--- config.mk ---
export PLATFORM = ihp-sg13g2
export DESIGN_NAME = input_conditioner
export DESIGN_NICKNAME = d
export VERILOG_FILES = /design/src/rtl/input_conditioner.sv
export SDC_FILE = /design/constraint.sdc
export NUM_CORES = 1
export LEC_CHECK = 0
export ABC_AREA = 0
export BUFFER_PORTS_ARGS = -buffer_cell sg13g2_buf_2
export CORE_AREA = 25 25 127 130
export CTS_CLUSTER_SIZE = 5
export DETAILED_ROUTE_END_ITERATION = 10
export DIE_AREA = 0 0 152 155
export REMOVE_ABC_BUFFERS = 1
export SLEW_MARGIN = 5
export SYNTH_ARGS = -nofsm -noshare
export SYNTH_HDL_FRONTEND = slang
export SYNTH_SLANG_ARGS = --single-unit
--- constraint.sdc ---
create_clock -name Clk -period 2.15 [get_ports Clk]
set_clock_uncertainty 0.1 [all_clocks]
set_input_delay 0.1075 -clock Clk [delete_from_list [all_inputs] [get_ports Clk]]
set_output_delay 0.1075 -clock Clk [all_outputs]
set_load 0.01 [all_outputs]
--- src/rtl/input_conditioner.sv ---
// input_conditioner: synchronizes and debounces two pushbuttons and the switches, producing one-cycle command pulses.
// Ports: Clk/Reset (async, active-high); ClearA_LoadB_n, Execute_n, Switches raw async inputs; Busy from the multiplier;
// ClearA_LoadB_P and Execute_P single-cycle pulses; Exec_Pending deferred execute; Operand captured switches; Switches_S synced switches.
module input_conditioner #(
  parameter int DEBOUNCE_CYCLES = 16
) (
  input  logic       Clk,
  input  logic       Reset,
  input  logic       ClearA_LoadB_n,
  input  logic       Execute_n,
  input  logic [7:0] Switches,
  input  logic       Busy,
  output logic       ClearA_LoadB_P,
  output logic       Execute_P,
  output logic       Exec_Pending,
  output logic [7:0] Operand,
  output logic [7:0] Switches_S
);
  localparam int CW = $clog2(DEBOUNCE_CYCLES + 1);
  localparam logic [CW-1:0] LAST = CW'(DEBOUNCE_CYCLES - 1);
  localparam logic [CW-1:0] FULL = CW'(DEBOUNCE_CYCLES);
  typedef enum logic [1:0] {RELEASED, PRESS_CHK, PRESSED, RELEASE_CHK} db_state_e;
  logic [1:0] btn_m_q, btn_s_q, lvl, acc;
  logic [7:0] sw_m_q, sw_s_q, operand_q;
  logic       clr_p_q, exe_p_q, pend_q;
  logic       exe_p_d, pend_d;
  // bit 0 = ClearA_LoadB, bit 1 = Execute; buttons idle high
  always_ff @(posedge Clk or posedge Reset)
    if (Reset) begin
      btn_m_q <= 2'b11;
      btn_s_q <= 2'b11;
      sw_m_q  <= '0;
      sw_s_q  <= '0;
    end else begin
      btn_m_q <= {Execute_n, ClearA_LoadB_n};
      btn_s_q <= btn_m_q;
      sw_m_q  <= Switches;
      sw_s_q  <= sw_m_q;
    end
  assign lvl = ~btn_s_q;
  for (genvar b = 0; b < 2; b++) begin : g_db
    db_state_e     st_q;
    logic [CW-1:0] cnt_q;
    logic          acc_q;
    // acc_q marks the edge the FSM entered PRESSED; the output stage registers it once more
    always_ff @(posedge Clk or posedge Reset)
      if (Reset) begin
        st_q  <= RELEASED;
        cnt_q <= '0;
        acc_q <= 1'b0;
      end else begin
        acc_q <= 1'b0;
        case (st_q)
          RELEASED:
            if (lvl[b]) begin
              st_q  <= PRESS_CHK;
              cnt_q <= CW'(1);
            end
          PRESS_CHK:
            if (!lvl[b]) begin
              st_q  <= RELEASED;
              cnt_q <= '0;
            end else if (cnt_q == LAST) begin
              st_q  <= PRESSED;
              cnt_q <= '0;
              acc_q <= 1'b1;
            end else cnt_q <= (cnt_q == FULL) ? cnt_q : cnt_q + CW'(1);
          PRESSED:
            if (!lvl[b]) begin
              st_q  <= RELEASE_CHK;
              cnt_q <= CW'(1);
            end
          RELEASE_CHK:
            if (lvl[b]) begin
              st_q  <= PRESSED;
              cnt_q <= '0;
            end else if (cnt_q == LAST) begin
              st_q  <= RELEASED;
              cnt_q <= '0;
            end else cnt_q <= (cnt_q == FULL) ? cnt_q : cnt_q + CW'(1);
          default: begin
            st_q  <= RELEASED;
            cnt_q <= '0;
          end
        endcase
      end
    assign acc[b] = acc_q;
  end
  // a press while a request is already pending is dropped
  always_comb begin
    exe_p_d = ~Busy & (pend_q | acc[1]);
    pend_d  = pend_q ? Busy : (acc[1] & Busy);
  end
  always_ff @(posedge Clk or posedge Reset)
    if (Reset) begin
      clr_p_q   <= 1'b0;
      exe_p_q   <= 1'b0;
      pend_q    <= 1'b0;
      operand_q <= '0;
    end else begin
      clr_p_q   <= acc[0];
      exe_p_q   <= exe_p_d;
      pend_q    <= pend_d;
      operand_q <= acc[0] ? sw_s_q : operand_q;
    end
  assign ClearA_LoadB_P = clr_p_q;
  assign Execute_P      = exe_p_q;
  assign Exec_Pending   = pend_q;
  assign Operand        = operand_q;
  assign Switches_S     = sw_s_q;
endmodule

-- After elaboration in Yosys (flattened, before gate mapping)
Cells that the tools add are included.
W data, S select, Z words.
- output and inout bits: 19
- flip-flop bits (word level): 47
- reductions and logical operators: 6
- equality and inequality tests: 18
- bitwise operators: 5
- add/subtract/negate cells: 2
- muxes and demuxes: 35
- operators by type and width (operator ; count):
    $mux W5 ; 12
    $pmux W5 S4 ; 2
    $mux W2 ; 12
    $pmux W2 S4 ; 2
    $ne A3 B3 Y1 const B ; 4
    $add A5 B1 Y5 const B ; 2
    $eq A5 B4 Y1 const B ; 2
    $eq A5 B5 Y1 const B ; 2
    $eq A2 B2 Y1 const B ; 4
    $ne A2 B2 Y1 const B ; 4
    $reduce_and A4 Y1 ; 2
    $mux W1 ; 7
    $eq A2 B1 Y1 const B ; 2
    $logic_not A2 Y1 ; 2
    $reduce_and A2 Y1 ; 2
    $and A1 B1 Y1 ; 2
    $not A2 Y2 ; 1
    $not A1 Y1 ; 1
    $or A1 B1 Y1 ; 1

-- Logic depth before layout (Yosys ltp)
Gate-level depths: netlist (run 1).
- depth in word-level cells: 5
- gate-level depth with buffers: 3
- gate-level depth less buffers: 3

-- Worst setup path before layout (run 1)
No wires, ideal clock.
- path kind: register to register
- from: register g_db[0].cnt_q[1]
- to: register g_db[0].st_q[1]
- data arrival time: 660 ps
- data required time: 1928 ps
- period minus slack after synthesis: 882 ps
- setup slack: 1268 ps
- cell stages (with the launch flop): 4
- library setup time: 122 ps
- path through: dfrbpq_1 nand4_1 nor3_2 mux2_1
- word-level cells in the longest chain between the ends: 3
- elaborated cells on any way between the ends: 4
- those cells by class: eq/ne: 3; reduce/logical: 1
- RTL lines (what ; line ; RTL):
    start, declared ; 43 ; logic [CW-1:0] cnt_q;
    start signal, assigned ; 67 ; end else cnt_q <= (cnt_q == FULL) ? cnt_q : cnt_q + CW'(1);
    start signal, assigned ; 80 ; end else cnt_q <= (cnt_q == FULL) ? cnt_q : cnt_q + CW'(1);
    $eq A5 B4 Y1 (*) ; 63, 77 ;
    $ne A3 B3 Y1 (no source line) ; - ;
    $reduce_and A4 Y1 (no source line) (*) ; - ;
    end signal, assigned ; 64 ; st_q <= PRESSED;
    end signal, assigned ; 78 ; st_q <= RELEASED;
    end signal, assigned ; 82 ; st_q <= RELEASED;
    end, declared ; 42 ; db_state_e st_q;
Every way passes the cells marked *; elsewhere a longest branch is shown, timed or not.
A chain may end at the register's enable or synchronous reset.

-- Worst setup path after layout (run 1)
- from: register g_db[1].cnt_q[2]
- to: register g_db[1].st_q[1]
- word-level cells in the longest chain between the ends: 3
- elaborated cells on any way between the ends: 4
- those cells by class: eq/ne: 3; reduce/logical: 1
- RTL lines (what ; line):
    start, declared ; 43
    start signal, assigned ; 67
    start signal, assigned ; 80
    $eq A5 B4 Y1 (*) ; 63, 77
    $ne A3 B3 Y1 (no source line) ; -
    $reduce_and A4 Y1 (no source line) (*) ; -
    end signal, assigned ; 64
    end signal, assigned ; 78
    end signal, assigned ; 82
    end, declared ; 42
Marks and branches as above.

==> summary.txt, run 1 <==
Outcome
  • Status: completed

Global route
  • Metal3 Use GR: 4.16%
  • Grt ovf: 0
  • Vias in the first global route: 1,120
  • GRT Max-Usage Layer: Metal2
  • GRT Metal2 Usage: 6.73%
  • First-pass GRT wire length: 6800 um
  • Metal4 global-route usage: 0%
  • Largest net degree at the start of global routing: 9
  • Initial antenna violation count: 0
  • GRT Overall Usage: 2.64%

Hold path
  • Hold/Removal Path Class: input pin to asynchronous set/reset pin

Critical path
  • CP required: 2.15 ns
  • CP Data Arrival Time: 0.99 ns
  • Max Fanout on Critical Path: 5
  • Worst setup SP type: flop
  • Critical path class: flop to flop
  • Crit end category: flop

Clocking
  • Clock-pin slew of the registers on the worst-case setup and hold paths: 0.04 ns
  • Clock Latency Late Sink: 0.22 ns
  • H-Tree Depth: 3
  • CTS sink cnt: 47
  • CTS tree: done
  • CTS Buf Count: 9
  • Root Buffer Master: buf_4
  • Clock Tree Buf Depth: 2

Pwr
  • Power Density: 428 nW/um^2
  • Sw frac: 13.5%
  • Comb pwr share: 4.2%
  • Clk pwr share: 20.1%
  • Peak VDD IR: 1.83 mV
  • Flop pwr share: 75.6%
  • Cell Int Power: 1.39 mW
  • Overall Power: 1.61 mW
  • Pleak: 432 nW
  • Net Sw Power: 0.217 mW

Cells and area
  • Multi-input gate area: 757 um^2
  • Area growth syn-to-layout: 20.6%
  • Fin util: 36.4%
  • Fraction of layout cells with a size suffix above 1: 23.6%
  • Final instance area: 3760 um^2
  • Filler cells: 642
  • Reg area: 2300 um^2
  • Final Non-Filler Cells: 182
  • Ant diodes: 0
  • Nets: 196

Routing
  • Drt via density: 5.53
  • Routed Antenna Nets: 0
  • Metal4 wire len: 3 um
  • Drt first pass iters: 3
  • 1st-iter DRT viols: 46
  • Post-Route WL: 4310 um
  • WL/cell: 23.7 um
  • Detail Route Metal3 WL: 1760 um
  • WL Metal2: 2550 um
  • DRC Markers: 0
  • Vias: 1,006

Job
  • Max Cap Viol: 0

STA
  • Slew Viols, Final: 0
  • Number of max-fanout violations in the final report: 0
  • Endpoints failing hold: 0
  • Tcrit/Tclk final: 45.9%
  • Crit path time final: 0.987 ns
  • Worst-margin pin slew: 0.250 ns
  • PnR worst setup slack: 1.16 ns
  • Worst rel slew slack: 90.0%
  • Setup TNS: 0 ns
  • RSZ-0062 raised after global routing: false
  • Worst hold margin: 0.0692 ns
  • Setup violations, final: 0
  • Max Freq: 1010 MHz

Synthesis
  • Yosys cell types: 19
  • Synthesized flop and latch total: 47
  • Post-synthesis sequential area ratio: 73.9%
  • Synthesized cell area: 3120 um^2
  • Most common flop cell mapped by yosys: dfrbpq_1
  • YS warnings: 1
  • Synth top area cells: dfrbpq_1 74%, mux2_1 5.8%, xor2_1 3.3%
  • Dominant cell type by area after synthesis: dfrbpq_1
  • Count leader, synth: dfrbpq_1
  • Post-synth top area share: 73.9%
  • Mean post-synth cell area: 25.1 um^2
  • Synth cell count leaders: 47 x dfrbpq_1, 11 x nand3_1, 10 x mux2_1, 9 x inv_1
  • Syn Inst Count: 124

Die
  • Top-Level Pins: 32
  • Core Region: 10,300 um^2
  • # rows: 27
  • Starting Density: 30.1%
  • Chip width: 152 um
  • Number of well taps: 0
  • Die height: 155 um
  • Die area: 23,600 um^2

Place
  • Final HPWL DP: 3250 um
  • PortBufs: 31
  • Pre-CTS setup slack: 1.10 ns
  • Placed inst area: 3440 um^2
  • GPL Wtd Cong: 0.463
  • Placed Instances: 161
## metal layers
layer	share of wire, %	up-vias
Metal4	0.070	0
Metal5	0	-
Metal2	59	434
Metal1	-	570
Metal3	41	2
## sequential cells by signal, summed over array words and instances, names as in the netlist
| signal | count |
|---|---|
| Operand | 8 |
| Execute_P | 1 |
| g_db.st_q | 4 |
| btn_s_q | 2 |
| ClearA_LoadB_P | 1 |
| btn_m_q | 2 |
| g_db.cnt_q | 10 |
| Exec_Pending | 1 |
| g_db.acc_q | 2 |
| Switches_S | 8 |
| sw_m_q | 8 |
## layout make-up
class / count / share of cell area [%]
clock buffers: 9 / 3.48
clock inverters: 1 / 0.145
inverters: 9 / 1.30
multi-input cells: 67 / 20.1
flip-flops and latches: 47 / 61.3
repair buffers: 49 / 13.7
## layout by cell type, fill, tap and decap left out, drive strengths merged
cell type    instances
mux2                10
xor2                 7
nand3               11
nor2b                3
nand4                3
nor3                 2
nand2b               2
dlygate4sd3         11
or4                  1
nor2                 4
and2                 2
nand2                7
dfrbpq              47
buf                 47
a22oi                2
o21ai                7
inv                 10
xnor2                2
or2                  2
a21oi                2
## critical path, stage by stage (launching register included)
cell and delay, ns:
dfrbpq_1 0.24, nand4_1 0.20, nor3_2 0.15, mux2_1 0.19
## worst paths after layout
| check | start | to | slack [ns] | cells after the start |
|---|---|---|---|---|
| setup / recovery | g_db[1].cnt_q[2]$_DFFE_PP0P_ | g_db[1].st_q[1]$_DFFE_PP0P_ | 1.16 | 3 |
| hold / removal | Reset | btn_s_q[1]$_DFF_PP1_ | 0.07 | 2 |
| setup reg to reg | g_db[1].cnt_q[2]$_DFFE_PP0P_ | g_db[1].st_q[1]$_DFFE_PP0P_ | 1.16 | 3 |
| hold reg to reg | sw_m_q[2]$_DFF_PP0_ | Switches_S[2]$_DFF_PP0_ | 0.10 | 0 |
| max in group asynchronous | Reset | Switches_S[4]$_DFF_PP0_ | 1.35 | 4 |
| min in group Clk | sw_m_q[2]$_DFF_PP0_ | Switches_S[2]$_DFF_PP0_ | 0.10 | 0 |
## timing repair
action,in CTS,in global routing
setup buffers,0,0
hold endpoints to repair,12,0
hold buffers,11,0
setup endpoints to repair,0,0
gates resized for setup,0,0
## cell families (layout without fill, tap and decap cells)
logic type / after synthesis / count (layout) / share of synthesized area (%)
AOI/OAI and AO/OA: 11 / 11 / 3.32
muxes: 10 / 10 / 5.82
and+or+nand+nor: 37 / 37 / 10.9
buffers and inverters: 10 / 68 / 1.81
DFF: 47 / 47 / 73.9
xor gates and xnor gates: 9 / 9 / 4.19
## power by group through the flow
stage	Sequential, mW	Combinational (mW)	Clock [mW]
floorplan	1.23	0.0332	0
global route	1.22	0.0760	0.363
global placement	1.23	0.0567	0
detailed placement	1.23	0.0573	0
CTS	1.22	0.0694	0.337
finish	1.22	0.0683	0.323
(Power assumes the default switching activity.)
==> run 2: changes to the inputs <==
--- a/config.mk
+++ b/config.mk
@@ -5,7 +5,7 @@
 export SDC_FILE = /design/constraint.sdc
 export NUM_CORES = 1
 export LEC_CHECK = 0
-export ABC_AREA = 0
+export ABC_AREA = 1
 export BUFFER_PORTS_ARGS = -buffer_cell sg13g2_buf_2
 export CORE_AREA = 25 25 127 130
 export CTS_CLUSTER_SIZE = 5
==> constraint.sdc (replaced) <==
create_clock -name Clk -period 0.8 [get_ports Clk]
set_clock_uncertainty 0.1 [all_clocks]
set_input_delay 0.04 -clock Clk [delete_from_list [all_inputs] [get_ports Clk]]
set_output_delay 0.04 -clock Clk [all_outputs]
set_load 0.01 [all_outputs]
==> summary.txt, run 2 <==
Outcome
  • Status: complete, but fails checks
  • Violated checks: setup timing

Pwr
  • Net Sw Power: 0.611 mW
  • Comb pwr share: 5.4%
  • Overall Power: 4.38 mW
  • Cell Int Power: 3.77 mW
  • Peak VDD IR: 6.90 mV
  • Pleak: 412 nW
  • Power Density: 1070 nW/um^2
  • Clk pwr share: 20.3%
  • Flop pwr share: 74.3%
  • Sw frac: 13.9%

Global route
  • Largest net degree at the start of global routing: 9
  • GRT Overall Usage: 3.06%
  • Metal3 Use GR: 4.78%
  • First-pass GRT wire length: 7710 um
  • Grt ovf: 0
  • Metal4 global-route usage: 0%
  • Vias in the first global route: 1,202
  • GRT Max-Usage Layer: Metal2
  • Initial antenna violation count: 0
  • GRT Metal2 Usage: 7.81%

Synthesis
  • Compound-Gate Fraction of Synth Area: 2.30%
  • Largest family of logic cells by synthesized area: simple AND/OR/NAND/NOR gates
  • Count leader, synth: dfrbpq_1
  • Mean post-synth cell area: 21.7 um^2
  • Simple-gate portion of the synthesized area: 15.9%
  • Synth top area cells: dfrbpq_1 73%, nand2_1 8.1%, mux2_1 4.6%
  • Synthesized cell area: 3150 um^2
  • Most common flop cell mapped by yosys: dfrbpq_1
  • Post-synth top area share: 73.0%
  • Mux cell area share after synthesis: 4.60%
  • Yosys cell types: 14
  • Syn Inst Count: 145
  • Synthesized flop and latch total: 47
  • YS warnings: 1
  • Post-synthesis sequential area ratio: 73.0%
  • Synth cell count leaders: 47 x dfrbpq_1, 35 x nand2_1, 17 x inv_1, 12 x nand3_1, 8 x mux2_1
  • Post-synthesis xor/xnor area fraction: 0.921%
  • Dominant cell type by area after synthesis: dfrbpq_1

Routing
  • WL Metal2: 2910 um
  • Drt first pass iters: 4
  • Vias: 1,142
  • 1st-iter DRT viols: 47
  • DRC Markers: 0
  • Detail Route Metal3 WL: 2080 um
  • Drt via density: 4.99
  • Routed Antenna Nets: 0
  • WL/cell: 21.9 um
  • Post-Route WL: 5020 um
  • Metal4 wire len: 7 um

STA
  • Number of max-fanout violations in the final report: 0
  • Setup violations, final: 11
  • Tcrit/Tclk final: 107%
  • Worst rel slew slack: 92.1%
  • Worst-margin pin slew: 0.197 ns
  • Slew Viols, Final: 0
  • PnR worst setup slack: -0.0547 ns
  • RSZ-0062 raised after global routing: true
  • Setup TNS: -0.382 ns
  • Endpoints failing hold: 0
  • Max Freq: 1170 MHz
  • Crit path time final: 0.855 ns

Die
  • # rows: 27
  • Core Region: 10,300 um^2
  • Die area: 23,600 um^2
  • Chip width: 152 um
  • Top-Level Pins: 32
  • Die height: 155 um
  • Starting Density: 30.5%
  • Number of well taps: 0

Hold path
  • Hold/Removal Path Class: input pin to asynchronous set/reset pin

Cells and area
  • Biggest register: g_db.cnt_q
  • Filler cells: 639
  • Ant diodes: 0
  • Reg area: 2320 um^2
  • Fraction of layout cells with a size suffix above 1: 32.3%
  • Multi-input gate area: 797 um^2
  • Leading cell type in the layout, fill and taps excluded: dfrbpq_1
  • Commonest non-fill, non-tap cells in the layout: 40 x dfrbpq_1, 35 x buf_2, 32 x nand2_1
  • Area growth syn-to-layout: 30.3%
  • Nets: 243
  • Largest register FFs: 10

Clocking
  • CTS Buf Count: 9
  • H-Tree Depth: 3
  • Clock-pin slew of the registers on the worst-case setup and hold paths: 0.05 ns
  • CTS sink cnt: 47
  • Clock Tree Buf Depth: 2
  • CTS tree: done
  • Clock Latency Late Sink: 0.23 ns
  • Root Buffer Master: buf_4

Critical path
  • Crit end category: flop
  • CP required: 0.81 ns
  • Critical path class: flop to flop
  • Max Fanout on Critical Path: 4
  • Worst r2r path cells: 5
  • Worst setup SP type: flop
  • CP Data Arrival Time: 0.87 ns

Job
  • Max Cap Viol: 0

Place
  • PortBufs: 31
  • GPL Wtd Cong: 0.483
  • Final HPWL DP: 3680 um
-- run 2: cell count changes after synthesis, moves of 3 or more --
cell,delta
xor2_1,-7
nand4_1,-3
a21oi_1,+4
nor2_2,+5
o21ai_1,-5
nand2_1,+28
inv_1,+8
-- run 2: timing repair --
action	CTS	global route
endpoints found under the hold margin	12	0
setup buffers	2	4
hold buffers	11	0
gates resized for setup	3	18
pin swaps	0	7
endpoints found under the setup margin	10	15
-- run 2: through the flow --
| stage | cells | area, um^2 | setup WS (ns) | util [%] | hold slack (ns) |
|---|---|---|---|---|---|
| floorplan | 144 | 3140 | -0.369 | - | -0.0278 |
| global placement | 203 | 3690 | -0.0267 | 35.7 | 0.0313 |
| detailed placement | 203 | 3690 | -0.0381 | 35.7 | 0.0312 |
| CTS | 226 | 4030 | -0.0542 | 39.0 | 0.0821 |
| global route | 229 | 4110 | -0.143 | 39.7 | 0.0770 |
| finish | 229 | 4110 | -0.0547 | 39.7 | 0.0776 |
-- run 2: layout make-up --
type / instances / area share (%)
sequential: 47 / 56.4
multi-input combinational: 80 / 19.4
timing repair buffer: 75 / 18.6
clock buffer: 9 / 3.18
inverter: 17 / 2.34
clock inverter: 1 / 0.133
-- run 2: path summary, 6_finish.rpt --
path	start	end	slack, ns
setup / recovery	g_db[1].st_q[1]$_DFFE_PP0P_	g_db[1].cnt_q[2]$_DFFE_PP0P_	-0.05
hold / removal	Reset	g_db[0].cnt_q[0]$_DFFE_PP0P_	0.08
setup reg to reg	g_db[1].st_q[1]$_DFFE_PP0P_	g_db[1].cnt_q[2]$_DFFE_PP0P_	-0.05
hold reg to reg	sw_m_q[4]$_DFF_PP0_	Switches_S[4]$_DFF_PP0_	0.09
max in group asynchronous	Reset	g_db[1].cnt_q[2]$_DFFE_PP0P_	0.35
min in group Clk	sw_m_q[4]$_DFF_PP0_	Switches_S[4]$_DFF_PP0_	0.09
-- run 2: cells by family (layout without fill, tap and decap cells) --
kind of cell | after synthesis | in the layout
buffers and inverters | 18 | 102
XOR/XNOR | 2 | 2
multiplexers | 8 | 8
AND/OR/NAND/NOR | 62 | 62
flip-flops | 47 | 47
AO/OA/AOI/OAI | 8 | 8
-- run 2: metal layers --
metal | share of wire, % | vias to the layer above
Metal4 | 0.14 | 2
Metal1 | - | 669
Metal2 | 58 | 465
Metal5 | 0.62 | -
Metal3 | 41 | 6
-- run 2: critical path: stages (launching register included) --
cell      delay [ns]
dfrbpq_1        0.20
xnor2_1         0.14
inv_1           0.08
nor2_2          0.10
nand2_1         0.07
nand2_1         0.04
-- run 2: power groups by stage --
stage          combinational [mW]  clock [mW]  sequential (mW)
3_5_place_dp                0.190           0             3.28
2_1_floorplan              0.0813           0             3.29
6_report                    0.238       0.888             3.25
3_3_place_gp                0.188           0             3.28
5_1_grt                     0.266        1.01             3.25
4_1_cts                     0.227       0.931             3.25
==> run 3: changes to the inputs <==
--- a/config.mk
+++ b/config.mk
@@ -12,7 +12,8 @@
 export DETAILED_ROUTE_END_ITERATION = 10
 export DIE_AREA = 0 0 152 155
 export REMOVE_ABC_BUFFERS = 1
-export SLEW_MARGIN = 5
+export SETUP_SLACK_MARGIN = 0.02
+export SLEW_MARGIN = 20
 export SYNTH_ARGS = -nofsm -noshare
 export SYNTH_HDL_FRONTEND = slang
 export SYNTH_SLANG_ARGS = --single-unit
==> summary.txt, run 3 (synthesis gave the netlist of run 2 again) <==
Critical path
  • Crit end category: flop
  • Max Fanout on Critical Path: 4
  • Critical path class: flop to flop
  • Worst r2r path cells: 5
  • Worst setup SP type: flop
  • CP required: 0.81 ns
  • CP Data Arrival Time: 0.87 ns

Clocking
  • CTS tree: done
  • Root Buffer Master: buf_4
  • CTS Buf Count: 9
  • H-Tree Depth: 3
  • CTS sink cnt: 47
  • Clock Latency Late Sink: 0.23 ns
  • Clock-pin slew of the registers on the worst-case setup and hold paths: 0.05 ns
  • Clock Tree Buf Depth: 2

STA
  • Worst-margin pin slew: 0.198 ns
  • Max Freq: 1170 MHz
  • RSZ-0062 raised after global routing: true
  • Slew Viols, Final: 0
  • Crit path time final: 0.854 ns
  • PnR worst setup slack: -0.0538 ns
  • Setup TNS: -0.372 ns
  • Number of max-fanout violations in the final report: 0
  • Endpoints failing hold: 0
  • Worst rel slew slack: 92.1%
  • Setup violations, final: 11
  • Tcrit/Tclk final: 107%

Pwr
  • Pleak: 413 nW
  • Overall Power: 4.38 mW
  • Power Density: 1070 nW/um^2
  • Peak VDD IR: 6.90 mV

Place
  • Final HPWL DP: 3680 um
  • Placed inst area: 3690 um^2
  • GPL Wtd Cong: 0.483
  • PortBufs: 31

Cells and area
  • Fin util: 39.8%
  • Largest register FFs: 10
  • Leading cell type in the layout, fill and taps excluded: dfrbpq_1
  • Reg area: 2320 um^2
  • Final instance area: 4110 um^2
  • Fraction of layout cells with a size suffix above 1: 32.8%
  • Biggest register: g_db.cnt_q
  • Multi-input gate area: 797 um^2
  • Ant diodes: 0
  • Nets: 243
  • Commonest non-fill, non-tap cells in the layout: 40 x dfrbpq_1, 36 x buf_2, 32 x nand2_1
  • Filler cells: 636
  • Area growth syn-to-layout: 30.3%

Routing
  • WL Metal2: 2860 um
  • Drt first pass iters: 4
  • Drt via density: 4.98
  • Post-Route WL: 4980 um
  • Routed Antenna Nets: 0
  • WL/cell: 21.7 um
  • Metal4 wire len: 12 um
  • DRC Markers: 0
  • Detail Route Metal3 WL: 2100 um
  • 1st-iter DRT viols: 40
  • Vias: 1,141

Die
  • # rows: 27
  • Die area: 23,600 um^2
  • Chip width: 152 um
  • Starting Density: 30.5%
  • Top-Level Pins: 32
  • Number of well taps: 0
  • Core Region: 10,300 um^2
  • Die height: 155 um

Outcome
  • Status: complete, but fails checks
  • Violated checks: setup timing

Global route
  • Vias in the first global route: 1,202
  • Initial antenna violation count: 0
  • Grt ovf: 0
  • GRT Overall Usage: 3.04%
  • Largest net degree at the start of global routing: 9
  • First-pass GRT wire length: 7680 um

Job
  • Max Cap Viol: 0

Hold path
  • Hold/Removal Path Class: input pin to asynchronous set/reset pin
## run 3: cell types whose count changed in the layout (fill, tap and decap cells not counted)
| cell | change |
|---|---|
| buf_1 | -1 |
| buf_2 | +1 |
## run 3: critical path: stages, from the launching register on
cell	delay, ns
dfrbpq_1	0.20
xnor2_1	0.14
inv_1	0.08
nor2_2	0.10
nand2_1	0.07
nand2_1	0.04
## run 3: final cells by class
type / instances / share of cell area, %
timing repair buffer: 75 / 18.6
multi-input combinational: 80 / 19.4
clock inverter: 1 / 0.132
clock buffer: 9 / 3.18
sequential: 47 / 56.3
inverter: 17 / 2.34
## run 3: stage by stage
stage | setup WS [ns] | cells | hold slack (ns)
2_1_floorplan | -0.369 | 144 | -0.0278
3_3_place_gp | -0.0267 | 203 | 0.0313
3_5_place_dp | -0.0381 | 203 | 0.0312
4_1_cts | -0.0542 | 226 | 0.0821
5_1_grt | -0.143 | 229 | 0.0770
6_report | -0.0538 | 229 | 0.0750
## run 3: per-layer routing
layer   track usage (%)  part of all wire (%)  vias to the layer above
Metal3             4.78                    42                        4
Metal5                0                     0                        -
Metal4                0                  0.24                        0
Metal2             7.74                    57                      468
Metal1                -                     -                      669
## run 3: power by group
group	total, mW	internal (mW)	switching [mW]
sequential	3.25	3.23	0.0236
clock	0.889	0.417	0.472
combinational	0.238	0.122	0.116
total	4.38	3.77	0.611
## run 3: what timing repair did
action,CTS,global route
setup buffers,2,4
pin swaps,0,7
setup endpoints to repair,12,15
hold endpoints to repair,12,0
hold buffers,11,0
resized for setup,4,18
## run 3: final timing paths
check                           slack (ns)                         from                            to
max in group asynchronous             0.35                        Reset  g_db[1].cnt_q[2]$_DFFE_PP0P_
worst min register to register        0.09          sw_m_q[4]$_DFF_PP0_       Switches_S[4]$_DFF_PP0_
min in group Clk                      0.09          sw_m_q[4]$_DFF_PP0_       Switches_S[4]$_DFF_PP0_
worst min-delay path                  0.07                        Reset  g_db[0].cnt_q[0]$_DFFE_PP0P_
worst max register to register       -0.05  g_db[1].st_q[1]$_DFFE_PP0P_  g_db[1].cnt_q[2]$_DFFE_PP0P_
worst max-delay path                 -0.05  g_db[1].st_q[1]$_DFFE_PP0P_  g_db[1].cnt_q[2]$_DFFE_PP0P_
